## config.mk

```make
export PLATFORM = ihp-sg13g2
export DESIGN_NAME = alu_op_sequencer
export DESIGN_NICKNAME = d
export VERILOG_FILES = /design/src/rtl/alu_pkg.sv /design/src/rtl/alu_mul_step_cnt.sv /design/src/rtl/alu_op_sequencer.sv
export SDC_FILE = /design/constraint.sdc
export NUM_CORES = 1
export LEC_CHECK = 0
export BUFFER_PORTS_ARGS = -buffer_cell sg13g2_buf_2
export CAP_MARGIN = 20
export CORE_MARGIN = 25
export CORE_UTILIZATION = 39
export DETAILED_ROUTE_END_ITERATION = 10
export RECOVER_POWER = 50
export SYNTH_ARGS = -nofsm -noshare
export SYNTH_HDL_FRONTEND = slang
export SYNTH_SLANG_ARGS = --single-unit
```

## constraint.sdc

```tcl
create_clock -name clk -period 6.9 [get_ports clk]
set_input_delay 0.345 -clock clk [delete_from_list [all_inputs] [get_ports clk]]
set_output_delay 0.345 -clock clk [all_outputs]
set_load 0.02 [all_outputs]
```

## src/rtl/alu_pkg.sv

```systemverilog
// alu_pkg - shared definitions for the ALU front-end controller.
//   ALU_WIDTH : default datapath width
//   op_e      : request/ALU opcode encoding (OP_MUL is sequencer-only)
//   state_e   : sequencer FSM states
package alu_pkg;

   localparam int unsigned ALU_WIDTH = 32;

   typedef enum logic [2:0] {
      OP_AND = 3'b000,
      OP_OR  = 3'b001,
      OP_XOR = 3'b010,
      OP_ADD = 3'b011,
      OP_SUB = 3'b100,
      OP_SLT = 3'b101,
      OP_NOR = 3'b110,
      OP_MUL = 3'b111
   } op_e;

   typedef enum logic [1:0] {
      ST_IDLE = 2'b00,
      ST_EXEC = 2'b01,
      ST_MUL  = 2'b10,
      ST_DONE = 2'b11
   } state_e;

endpackage

```

## src/rtl/alu_mul_step_cnt.sv

```systemverilog
// alu_mul_step_cnt - step counter for the iterative shift-add multiply.
//   clk, reset : clock, asynchronous active-high reset
//   clr        : synchronous clear (new multiply accepted)
//   en         : advance one step
//   last       : high while the counter holds the final step index WIDTH-1
module alu_mul_step_cnt #(
   parameter int unsigned WIDTH = 32,
   parameter int unsigned CNT_W = 6
) (
   input  logic clk,
   input  logic reset,
   input  logic clr,
   input  logic en,
   output logic last
);

   logic [CNT_W-1:0] cnt;

   always_ff @(posedge clk or posedge reset) begin
      if (reset)
         cnt <= '0;
      else if (clr)
         cnt <= '0;
      else if (en)
         cnt <= cnt + 1'b1;
   end

   assign last = (cnt == CNT_W'(WIDTH - 1));

endmodule

```

## src/rtl/alu_op_sequencer.sv

```systemverilog
// alu_op_sequencer - front-end controller for the shared 32-bit ALU.
// Accepts one request at a time (req_*), drives the ALU (alu_*), and returns
// a registered result (rsp_*). MUL is an unsigned WIDTH-step shift-add that
// reuses the ALU adder; rsp_hi carries the high product half (0 otherwise).
// Ports:
//   clk, reset                      : clock, asynchronous active-high reset
//   req_valid/req_ready             : request handshake
//   req_op, req_a, req_b            : opcode and operands
//   alu_op, alu_a, alu_b            : ALU drive (zero outside EXEC/MUL)
//   alu_y, alu_cout                 : ALU result and adder carry-out
//   rsp_valid/rsp_ready             : response handshake
//   rsp_lo, rsp_hi                  : result / product halves
// Optional (macro ALU_SEQ_FLAGS_EN): rsp_zero, rsp_carry, rsp_ovf flags,
// registered alongside rsp_lo.
module alu_op_sequencer
   import alu_pkg::*;
#(
   parameter int unsigned WIDTH = ALU_WIDTH,
   parameter int unsigned CNT_W = 6
) (
   input  logic             clk,
   input  logic             reset,
   input  logic             req_valid,
   output logic             req_ready,
   input  logic [2:0]       req_op,
   input  logic [WIDTH-1:0] req_a,
   input  logic [WIDTH-1:0] req_b,
   output logic [2:0]       alu_op,
   output logic [WIDTH-1:0] alu_a,
   output logic [WIDTH-1:0] alu_b,
   input  logic [WIDTH-1:0] alu_y,
   input  logic             alu_cout,
   output logic             rsp_valid,
   input  logic             rsp_ready,
   output logic [WIDTH-1:0] rsp_lo,
   output logic [WIDTH-1:0] rsp_hi
`ifdef ALU_SEQ_FLAGS_EN
  ,output logic             rsp_zero,
   output logic             rsp_carry,
   output logic             rsp_ovf
`endif
);

   state_e           state, state_n;
   op_e              op_q;
   logic [WIDTH-1:0] a_q, b_q;
   logic [WIDTH-1:0] p_hi, p_lo;
   logic             accept;
   logic             last;
   logic [2*WIDTH-1:0] prod_n;

   // {alu_cout, alu_y, p_lo} >> 1, truncated to 2*WIDTH bits
   assign prod_n = {alu_cout, alu_y, p_lo[WIDTH-1:1]};

   assign req_ready = (state == ST_IDLE);

   alu_mul_step_cnt #(
      .WIDTH (WIDTH),
      .CNT_W (CNT_W)
   ) u_cnt (
      .clk   (clk),
      .reset (reset),
      .clr   (accept),
      .en    (state == ST_MUL),
      .last  (last)
   );

   always_ff @(posedge clk or posedge reset) begin
      if (reset)
         state <= ST_IDLE;
      else
         state <= state_n;
   end

   always_comb begin
      state_n = state;
      accept  = 1'b0;
      alu_op  = OP_AND;
      alu_a   = '0;
      alu_b   = '0;
      case (state)
         ST_IDLE: begin
            if (req_valid) begin
               accept  = 1'b1;
               state_n = (op_e'(req_op) == OP_MUL) ? ST_MUL : ST_EXEC;
            end
         end
         ST_EXEC: begin
            alu_op  = op_q;
            alu_a   = a_q;
            alu_b   = b_q;
            state_n = ST_DONE;
         end
         ST_MUL: begin
            alu_op = OP_ADD;
            alu_a  = p_hi;
            alu_b  = p_lo[0] ? a_q : '0;
            if (last)
               state_n = ST_DONE;
         end
         ST_DONE: begin
            if (rsp_ready)
               state_n = ST_IDLE;
         end
         default: state_n = ST_IDLE;
      endcase
   end

`ifdef ALU_SEQ_FLAGS_EN
   logic is_addsub, ovf_add, ovf_sub;
   assign is_addsub = (op_q == OP_ADD) || (op_q == OP_SUB);
   // Signed overflow: ADD when operands agree in sign, SUB when they differ,
   // and the result sign differs from A.
   assign ovf_add = (a_q[WIDTH-1] == b_q[WIDTH-1]) && (alu_y[WIDTH-1] != a_q[WIDTH-1]);
   assign ovf_sub = (a_q[WIDTH-1] != b_q[WIDTH-1]) && (alu_y[WIDTH-1] != a_q[WIDTH-1]);
`endif

   always_ff @(posedge clk or posedge reset) begin
      if (reset) begin
         op_q      <= OP_AND;
         a_q       <= '0;
         b_q       <= '0;
         p_hi      <= '0;
         p_lo      <= '0;
         rsp_valid <= 1'b0;
         rsp_lo    <= '0;
         rsp_hi    <= '0;
`ifdef ALU_SEQ_FLAGS_EN
         rsp_zero  <= 1'b0;
         rsp_carry <= 1'b0;
         rsp_ovf   <= 1'b0;
`endif
      end else begin
         case (state)
            ST_IDLE: begin
               if (accept) begin
                  op_q <= op_e'(req_op);
                  a_q  <= req_a;
                  b_q  <= req_b;
                  p_hi <= '0;
                  p_lo <= req_b;
               end
            end
            ST_EXEC: begin
               rsp_lo    <= alu_y;
               rsp_hi    <= '0;
               rsp_valid <= 1'b1;
`ifdef ALU_SEQ_FLAGS_EN
               rsp_zero  <= (alu_y == '0);
               rsp_carry <= is_addsub & alu_cout;
               rsp_ovf   <= ((op_q == OP_ADD) & ovf_add) | ((op_q == OP_SUB) & ovf_sub);
`endif
            end
            ST_MUL: begin
               {p_hi, p_lo} <= prod_n;
               if (last) begin
                  {rsp_hi, rsp_lo} <= prod_n;
                  rsp_valid        <= 1'b1;
`ifdef ALU_SEQ_FLAGS_EN
                  rsp_zero  <= (prod_n == '0);
                  rsp_carry <= 1'b0;
                  rsp_ovf   <= 1'b0;
`endif
               end
            end
            ST_DONE: begin
               if (rsp_ready)
                  rsp_valid <= 1'b0;
            end
            default: ;
         endcase
      end
   end

endmodule
```

==> results of run 1 <==
synth_stat cells (all sizes together):
cell type and instances:
nand3 72, nand2 133, and3 1, inv 101, xnor2 1, mux2 67, dfrbpq 204, and2 3
buf 87, nand4 1, nor3 32, o21ai 71, nand2b 1, nor2b 3, nor2 4, xor2 1
a21o 35, a21oi 3, and4 1, nand3b 33, a22oi 131
report_power, final:
| part | switching, mW | internal (mW) | total (mW) |
|---|---|---|---|
| clock network | 0.351 | 0.641 | 0.993 |
| logic | 0.925 | 0.590 | 1.52 |
| registers | 0.241 | 2.35 | 2.60 |
| total | 1.52 | 3.59 | 5.11 |
metal layers:
layer   vias to the layer above  share of wire, %  routed length [µm]
Metal5                        -             0.011                   5
Metal4                        2               2.4                1090
Metal3                      140                46               21000
Metal2                     3989                52               23900
Metal1                     4233                 -                   -
metrics by stage:
stage / power, mW / setup slack, ps
2_1_floorplan: 3.62 / 2890
3_3_place_gp: 4.15 / 4790
3_5_place_dp: 4.18 / 4740
4_1_cts: 5.17 / 4450
5_1_grt: 5.36 / 4170
6_report: 5.11 / 4400
cell usage in the layout, fill, tap and decap left out, types with 10 or more instances in the layout:
cell type,count
nor3_1,22
buf_2,170
nand3b_1,33
nand2_1,133
a22oi_1,131
buf_1,206
nand3_1,72
buf_16,28
inv_1,101
o21ai_1,71
nor3_2,10
a21o_1,35
dfrbpq_1,204
mux2_1,67
sequential cells by signal, indices dropped and copies added, names as in the netlist:
signal and count:
p_hi 32, rsp_hi 32, p_lo 32, b_q 32, state 2, rsp_lo 32
op_q 3, u_cnt.cnt 6, a_q 32, rsp_valid 1
worst paths after layout:
check / startpoint / endpoint / slack [ps] / cells after the start
setup / recovery: state[0]$_DFFE_PP0P_ / alu_b[21] / 4400 / 9
hold / removal: rsp_ready / state[1]$_DFFE_PP0P_ / 210 / 2
setup reg to reg: state[1]$_DFFE_PP0P_ / a_q[16]$_DFFE_PP0P_ / 5000 / 8
hold reg to reg: p_hi[3]$_DFFE_PP0P_ / p_hi[3]$_DFFE_PP0P_ / 290 / 2
max in group asynchronous: reset / rsp_hi[0]$_DFFE_PP0P_ / 5060 / 8
min in group asynchronous: reset / rsp_hi[17]$_DFFE_PP0P_ / 380 / 2
area by class of cell:
type | count | area, µm² | area share [%]
clock inverters | 1 | 10.9 | 0.0511
flip-flops and latches | 204 | 9990 | 46.9
inverters | 101 | 550 | 2.58
multi-input cells | 593 | 6320 | 29.7
repair buffers | 376 | 3040 | 14.3
clock buffers | 33 | 1390 | 6.52
cells by family (layout without fill, tap and decap cells):
| logic type | Yosys count | after routing | share of synthesized area, % |
|---|---|---|---|
| xor gates and xnor gates | 2 | 2 | 0.160 |
| DFF | 204 | 204 | 55.2 |
| buffers and inverters | 188 | 511 | 9.82 |
| and+or+nand+nor | 284 | 284 | 14.0 |
| muxes | 67 | 67 | 6.72 |
| AOI/OAI and AO/OA | 240 | 240 | 14.1 |
critical path, delay by kind of cell (launching register included):
kind                   cells  cell delay (ps)
and+or+nand+nor            1              280
AOI/OAI and AO/OA          1              100
buffers and inverters      7             1240
DFF                        1              230
==> flow_metrics.tcl, run 1 <==
set metrics [dict create \
    fill_cells 2700 \
    crit_chain "inv_1, nor2_1, buf_1, buf_1, buf_1, buf_1, a22oi_1, inv_1, buf_2" \
    irDropWorstVdd_mv 3.76 \
    ys_seq_area_share_pct 55.2 \
    cp-end-kind "output port" \
    grt.overflow.total 0 \
    crit_top_cell "buf_1" \
    setup_viol 0 \
    p_leak_nw 1630 \
    port_buffers 236 \
    antenna_cells 0 \
    grtUsagemetal3_pct 13.7 \
    cp.required_ps 6550 \
    grt_pass1_wl_um 67300 \
    die_area_mm2 0.0704 \
    grt_usage_pct 8.38 \
    postSynthCellCount 985 \
    crit_type "reg -> out" \
    cap_violations 0 \
    yosysWarnings 1 \
    finalNonFillerCells 1308 \
    synth_top_area_share_pct 55.2 \
    route.vias.total 8364 \
    dpl.hpwl_um 37000 \
    synth_seq_cells 204 \
    worstMarginPinSlew_ps 432 \
    holdBufCountCts 0 \
    die_y_um 265 \
    period_share_pct 36.3 \
    utilization_pct 46.9 \
    clock_latency_ps 300 \
    hold_viol_final 0 \
    drive_gt1_share_pct 16.5 \
    avgRoutedWirePerCell_um 35.1 \
    critical_path.max_fanout 8 \
    cts_setup_buffers 0 \
    clk_pin_slew_ps 30 \
    std_cell_rows 56 \
    routabilityCongestion 0.546 \
    netlist.top_cell.by_area "dfrbpq_1" \
    rsz0062_at_grt "no" \
    placed_area_mm2 0.0200 \
    die_w_um 265 \
    arrival_ps 2160 \
    start_kind "flop" \
    stdcell_area_mm2 0.0213 \
    core_area_mm2 0.0454 \
    cts_sinks 204 \
    htree_levels 2 \
    cts_tree "done" \
    ant_nets 0 \
    metal2_usage_pct 20.2 \
    synthesis.nets 1089 \
    status "completed" \
    netlist_area_mm2 0.0181 \
    setup_tns_ps 0 \
    yosys-top-cells-area "dfrbpq_1 55%, a22oi_1 7.9%, mux2_1 6.7%" \
    ys_types 29 \
    slowest_stage "buf_1" \
    placed_cells 1274 \
    clock_skew_ps 8.30 \
    metal4_usage_pct 0.254 \
    ios 237 \
    grt_max_degree 9 \
    start_util_pct 39.8 \
    powerDensity_mw_per_mm2 240 \
    post_cts_resized 0 \
    drt-total-wl_um 46000 \
    clockBufferDepth 3 \
    area_growth_pct 17.7 \
    maxSlewHeadroom_pct 82.8 \
    whs_ps 210 \
    cts_buffers 31 \
    clock.fmax_mhz 399 \
    min_period_ps 2500 \
    via_per_inst 6.39 \
    drv_slew 0 \
    syn_avg_cell_area_um2 18.4 \
    cts-root-buf "buf_8" \
    drt_iter0_drc 524 \
    taps 0 \
    dr.pass1.iters 5 \
    antenna_found_initial 0 \
    top_usage_layer "Metal2" \
    fin_nets 1411 \
    slowest_delay_ps 290 \
    drv_fanout 0 \
    hp-class "in -> reg" \
    grt_pass1_vias 8986 \
    drc 0 \
]
Note: power is estimated with default switching activity, not from simulation.
==> run 2, diff against run 1 <==
Settings changed: ABC_AREA set to 1.
Clock period 6.9 ns to 2.2 ns, I/O delays scaled along.
==> run 2 against run 1 <==
- global-route usage down 0.086 points
- non-clock buffer count grew 88
- clock power rose to 3.1 times the previous value
- critical path depth is 1 higher
- routed wire length fell by 8.2%
- critical endpoint is now alu_a[23]
- largest power group unchanged
==> flow_metrics.tcl, run 2 <==
set metrics [dict create \
    netlist.top_cell.by_area "dfrbpq_1" \
    min_period_ps 1980 \
    synth_seq_cells 204 \
    postSynthCellCount 1043 \
    grt_max_degree 9 \
    synth_most_common_cell "o21ai_1" \
    layout_setup_ws_ps 216 \
    hp-class "in -> reg" \
    period_share_pct 90.2 \
    start_util_pct 39.6 \
    ys_seq_area_share_pct 59.9 \
    area_growth_pct 31.8 \
    via_per_inst 5.75 \
    ios 237 \
    netlist_area_mm2 0.0167 \
    port_buffers 236 \
    clock_latency_ps 300 \
    r2r_start "state[1]$_DFFE_PP0P_" \
    drive_gt1_share_pct 14.6 \
    die_y_um 257 \
    post_cts_resized 0 \
    grt_pass1_wl_um 63000 \
    layout_common_cells "260 x o21ai_1, 206 x nand2_1, 204 x dfrbpq_1" \
    drv_slew 0 \
    cts-root-buf "buf_8" \
    placed_cells 1347 \
    grt.overflow.total 0 \
    cts_tree "done" \
    maxSlewHeadroom_pct 87.8 \
    cts_sinks 204 \
    antenna_cells 0 \
    htree_levels 2 \
    dr.pass1.iters 4 \
    holdCritStartpoint "req_b[10]" \
    route.vias.total 8471 \
    core_area_mm2 0.0421 \
    routabilityCongestion 0.575 \
    taps 0 \
    cts_setup_buffers 0 \
    cp.required_ps 2090 \
    grt_pass1_vias 8812 \
    cts_buffers 31 \
    grt_usage_pct 8.29 \
    dpl.hpwl_um 33000 \
    clk_pin_slew_ps 30 \
    antenna_found_initial 0 \
    die_w_um 257 \
    cap_violations 0 \
    startpoint "state[1]$_DFFE_PP0P_" \
    detailroute.wirelength.metal4_um 627 \
    synthTopCellsByCount "260 x o21ai_1, 206 x nand2_1, 204 x dfrbpq_1, 139 x inv_1, 56 x a21oi_1" \
    avgRoutedWirePerCell_um 28.7 \
    synth_top_area_share_pct 59.9 \
    die_area_mm2 0.0660 \
    arrival_ps 1870 \
    ys_types 24 \
    wl_metal2_um 21800 \
    status "completed" \
    clock_skew_ps 6.48 \
    cp-end-kind "output port" \
    irDropWorstVdd_mv 8.89 \
    yosysWarnings 1 \
    setup_viol 0 \
    yosys-top-cells-area "dfrbpq_1 60%, o21ai_1 14%, nand2_1 9.0%" \
    finalNonFillerCells 1473 \
    wl_metal3_um 19700 \
    std_cell_rows 54 \
    syn_avg_cell_area_um2 16.0 \
    p_leak_nw 1400 \
    hold_viol_final 0 \
    worstMarginPinSlew_ps 307 \
    drt-total-wl_um 42200 \
    start_kind "flop" \
    powerDensity_mw_per_mm2 715 \
    ant_nets 0 \
    setup_tns_ps 0 \
    drt_iter0_drc 386 \
    final_common_cell "o21ai_1" \
    clock.fmax_mhz 504 \
    drv_fanout 0 \
    critical_path.max_fanout 8 \
    crit_type "reg -> out" \
    synthesis.nets 1147 \
    drc 0 \
    yosys_most_used_dff "dfrbpq_1" \
    fin_nets 1576 \
    clockBufferDepth 3 \
    dpl_worst_slack_ps 505 \
    rsz0062_at_grt "no" \
]
## run 2: cell types whose count changed in the layout (fill, tap and decap cells not counted), sizes merged, moves of 34 or more
cell,delta
o21ai,+189
a22oi,-127
a21oi,+53
nand2,+75
a21o,-34
mux2,-65
nor2,+38
dlygate4sd3,+92
inv,+41
## run 2: cell type report
type / instances / area, µm²
timing repair buffer: 464 / 4520
inverter: 142 / 782
clock buffer: 33 / 1390
clock inverter: 1 / 10.9
fill: 2396 / 20100
sequential: 204 / 9990
multi-input combinational: 629 / 5310
## run 2: through the flow
stage | power (mW) | area, µm² | utilization, % | hold WS [ps]
6_report | 15.7 | 22000 | 52.2 | 18.2
5_1_grt | 16.6 | 22000 | 52.2 | 1.63
4_1_cts | 15.9 | 22100 | 52.5 | 0.750
3_5_place_dp | 12.7 | 19200 | 45.7 | 279
3_3_place_gp | 12.6 | 19200 | 45.7 | 275
2_1_floorplan | 10.8 | 16700 | - | 209
## run 2: logic make-up after synthesis
kind of cell / synth area share [%]
buffers and inverters: 8.31
multiplexers: 0.217
flip-flops: 59.9
AO/OA/AOI/OAI: 17.5
AND/OR/NAND/NOR: 14.1
## run 2: per-layer routing
layer   vias to the layer above  part of all wire [%]  track usage, %
Metal2                     3959                    52            19.9
Metal5                        -                     0               0
Metal1                     4392                     -               -
Metal3                      120                    47            13.8
Metal4                        0                   1.5               0
## run 2: worst max-delay path, stage by stage, from the launching register on
cell      delay [ps]
dfrbpq_1         180
inv_1             60
nor2_1           150
buf_1            220
buf_1            160
buf_1            160
buf_1            150
buf_1            200
nand2_1          100
o21ai_1           60
buf_2            140
## run 2: path summary, 6_finish.rpt
check                           cells past startpoint                        to  slack, ps
worst max-delay path                               10                 alu_a[23]        220
min in group asynchronous                           3  u_cnt.cnt[3]$_DFFE_PP0P_        380
worst max register to register                      9       a_q[16]$_DFFE_PP0P_        490
max in group asynchronous                           5    rsp_hi[10]$_DFFE_PP0P_       1250
worst min register to register                      2    rsp_hi[17]$_DFFE_PP0P_        290
worst min-delay path                                3       b_q[10]$_DFFE_PP0P_         20
## run 2: what timing repair did
action / 4_1_cts / 5_1_grt
hold buffers: 91 / 1
setup endpoints to repair: 0 / 0
hold endpoints to repair: 103 / 1
## run 2: report_power, final
group / switching, mW / total [mW] / internal, mW
Combinational: 3.23 / 4.83 / 1.60
Clock: 1.08 / 3.09 / 2.01
Sequential: 0.470 / 7.81 / 7.34
Total: 4.78 / 15.7 / 10.9
==> run 3, diff against run 2 <==
Settings changed: HOLD_SLACK_MARGIN set to 0.03.
Clock period 2.2 ns to 1.72 ns, I/O delays scaled along.
==> run 3 against run 2 <==
- sequential power increased by 28%
- first-iteration DRC count increased by 9.6%
- highest routed layer is now Metal5
- combinational power increased by 33%
==> flow_metrics.tcl, run 3 (synthesis results as in run 2) <==
set metrics [dict create \
    detailroute.wirelength.metal4_um 895 \
    clock_latency_ps 300 \
    drive_gt1_share_pct 15.5 \
    setup_viol 0 \
    critical_path.max_fanout 7 \
    irDropWorstVdd_mv 13.9 \
    fill_cells 2344 \
    cts_tree "done" \
    die_area_mm2 0.0660 \
    p_sw_mw 6.19 \
    crit_type "reg -> out" \
    std_cell_rows 54 \
    drc 0 \
    powerDensity_mw_per_mm2 910 \
    cts_buffers 31 \
    core_area_mm2 0.0421 \
    die_y_um 257 \
    start_kind "flop" \
    arrival_ps 1460 \
    routabilityCongestion 0.577 \
    via_per_inst 5.72 \
    grt_pass1_vias 8956 \
    taps 0 \
    share_seq_of_total_power_pct 49.1 \
    p_clk_share_pct 19.4 \
    utilization_pct 53.1 \
    htree_levels 2 \
    hold_viol_final 0 \
    worstMarginPinSlew_ps 275 \
    port_buffers 236 \
    grt_usage_pct 8.42 \
    swShare_pct 30.4 \
    fin_nets 1603 \
    cp.required_ps 1630 \
    p_leak_nw 1390 \
    cts_sinks 204 \
    dr.pass1.iters 4 \
    cts-root-buf "buf_8" \
    drv_fanout 0 \
    grt_pass1_wl_um 64200 \
    rsz0062_at_grt "no" \
    period_share_pct 89.8 \
    hp-class "in -> reg" \
    p_int_mw 14.2 \
    clock.fmax_mhz 647 \
    drt-total-wl_um 42700 \
    ios 237 \
    grt_max_degree 9 \
    clock_skew_ps 6.92 \
    dpl_worst_slack_ps 297 \
    cap_violations 0 \
    fin_total_pwr_mw 20.3 \
    start_util_pct 39.6 \
    whs_ps 78.9 \
    clockBufferDepth 3 \
    dpl.hpwl_um 33400 \
    final_common_cell "o21ai_1" \
    clk_pin_slew_ps 30 \
    cp-end-kind "output port" \
    avgRoutedWirePerCell_um 28.5 \
    ant_nets 0 \
    layout_common_cells "260 x o21ai_1, 205 x nand2_1, 204 x dfrbpq_1" \
    route.vias.total 8576 \
    wl_metal3_um 20000 \
    status "completed" \
    drt_iter0_drc 423 \
    antenna_found_initial 0 \
    combinationalPowerShare_pct 31.6 \
    antenna_cells 0 \
    grt.overflow.total 0 \
    drv_slew 0 \
    die_w_um 257 \
    min_period_ps 1540 \
    area_growth_pct 34.0 \
    wl_metal2_um 21700 \
    layout_setup_ws_ps 175 \
    maxSlewHeadroom_pct 89.0 \
]
## run 3: changes by cell type in the layout (fill, tap and decap cells not counted), sizes merged
cell and change:
dlygate4sd3 +8, buf +19
## run 3: layout make-up
class                   count  area, µm²  area share (%)
multi-input cells         629       5320            23.8
flip-flops and latches    204       9990            44.7
repair buffers            491       4870            21.8
inverters                 142        782            3.50
clock inverters             1       10.9          0.0487
clock buffers              33       1390            6.21
## run 3: power groups by stage
stage | Sequential (mW) | Clock (mW) | Combinational (mW)
finish | 9.98 | 3.94 | 6.42
global route | 10.1 | 4.14 | 7.19
CTS | 10.0 | 3.97 | 6.56
detailed placement | 10.0 | 0 | 6.36
global placement | 10.0 | 0 | 6.28
floorplan | 10.2 | 0 | 3.64
## run 3: repair_timing
item                                    CTS  global route
pin swaps                                 0             0
hold endpoints to repair                186             0
gates resized for setup                   2             3
setup buffers                             0             2
endpoints found under the setup margin    3            40
hold buffers                            100             0
## run 3: worst max-delay path, cell delays in order (launching register included)
cell      delay [ps]
dfrbpq_1         180
inv_1             80
nor2_2           180
buf_1            230
buf_1            170
nand2_1          120
o21ai_1           70
buf_2            130
## run 3: path summary, 6_finish.rpt
path | from | slack (ps) | to | cells past startpoint
worst max-delay path | state[1]$_DFFE_PP0P_ | 180 | alu_a[15] | 7
worst min-delay path | rsp_ready | 80 | state[0]$_DFFE_PP0P_ | 3
worst max register to register | state[1]$_DFFE_PP0P_ | 270 | rsp_lo[2]$_DFFE_PP0P_ | 9
worst min register to register | rsp_valid$_DFFE_PP0P_ | 280 | rsp_valid$_DFFE_PP0P_ | 2
max in group asynchronous | reset | 760 | rsp_hi[11]$_DFFE_PP0P_ | 5
min in group asynchronous | reset | 360 | a_q[0]$_DFFE_PP0P_ | 3
## run 3: per-layer routing
metal | vias up | share of wire, % | track usage [%]
Metal1 | 4450 | - | -
Metal2 | 3933 | 51 | 19.8
Metal3 | 180 | 47 | 14.2
Metal4 | 13 | 2.1 | 0.251
Metal5 | - | 0.084 | 0
## run 3: per-stage QoR
stage	setup TNS, ps	instances	instance area (µm²)
2_1_floorplan	0	1043	16700
3_3_place_gp	0	1365	19400
3_5_place_dp	0	1365	19400
4_1_cts	-10.7	1499	22500
5_1_grt	0	1500	22400
6_report	0	1500	22400
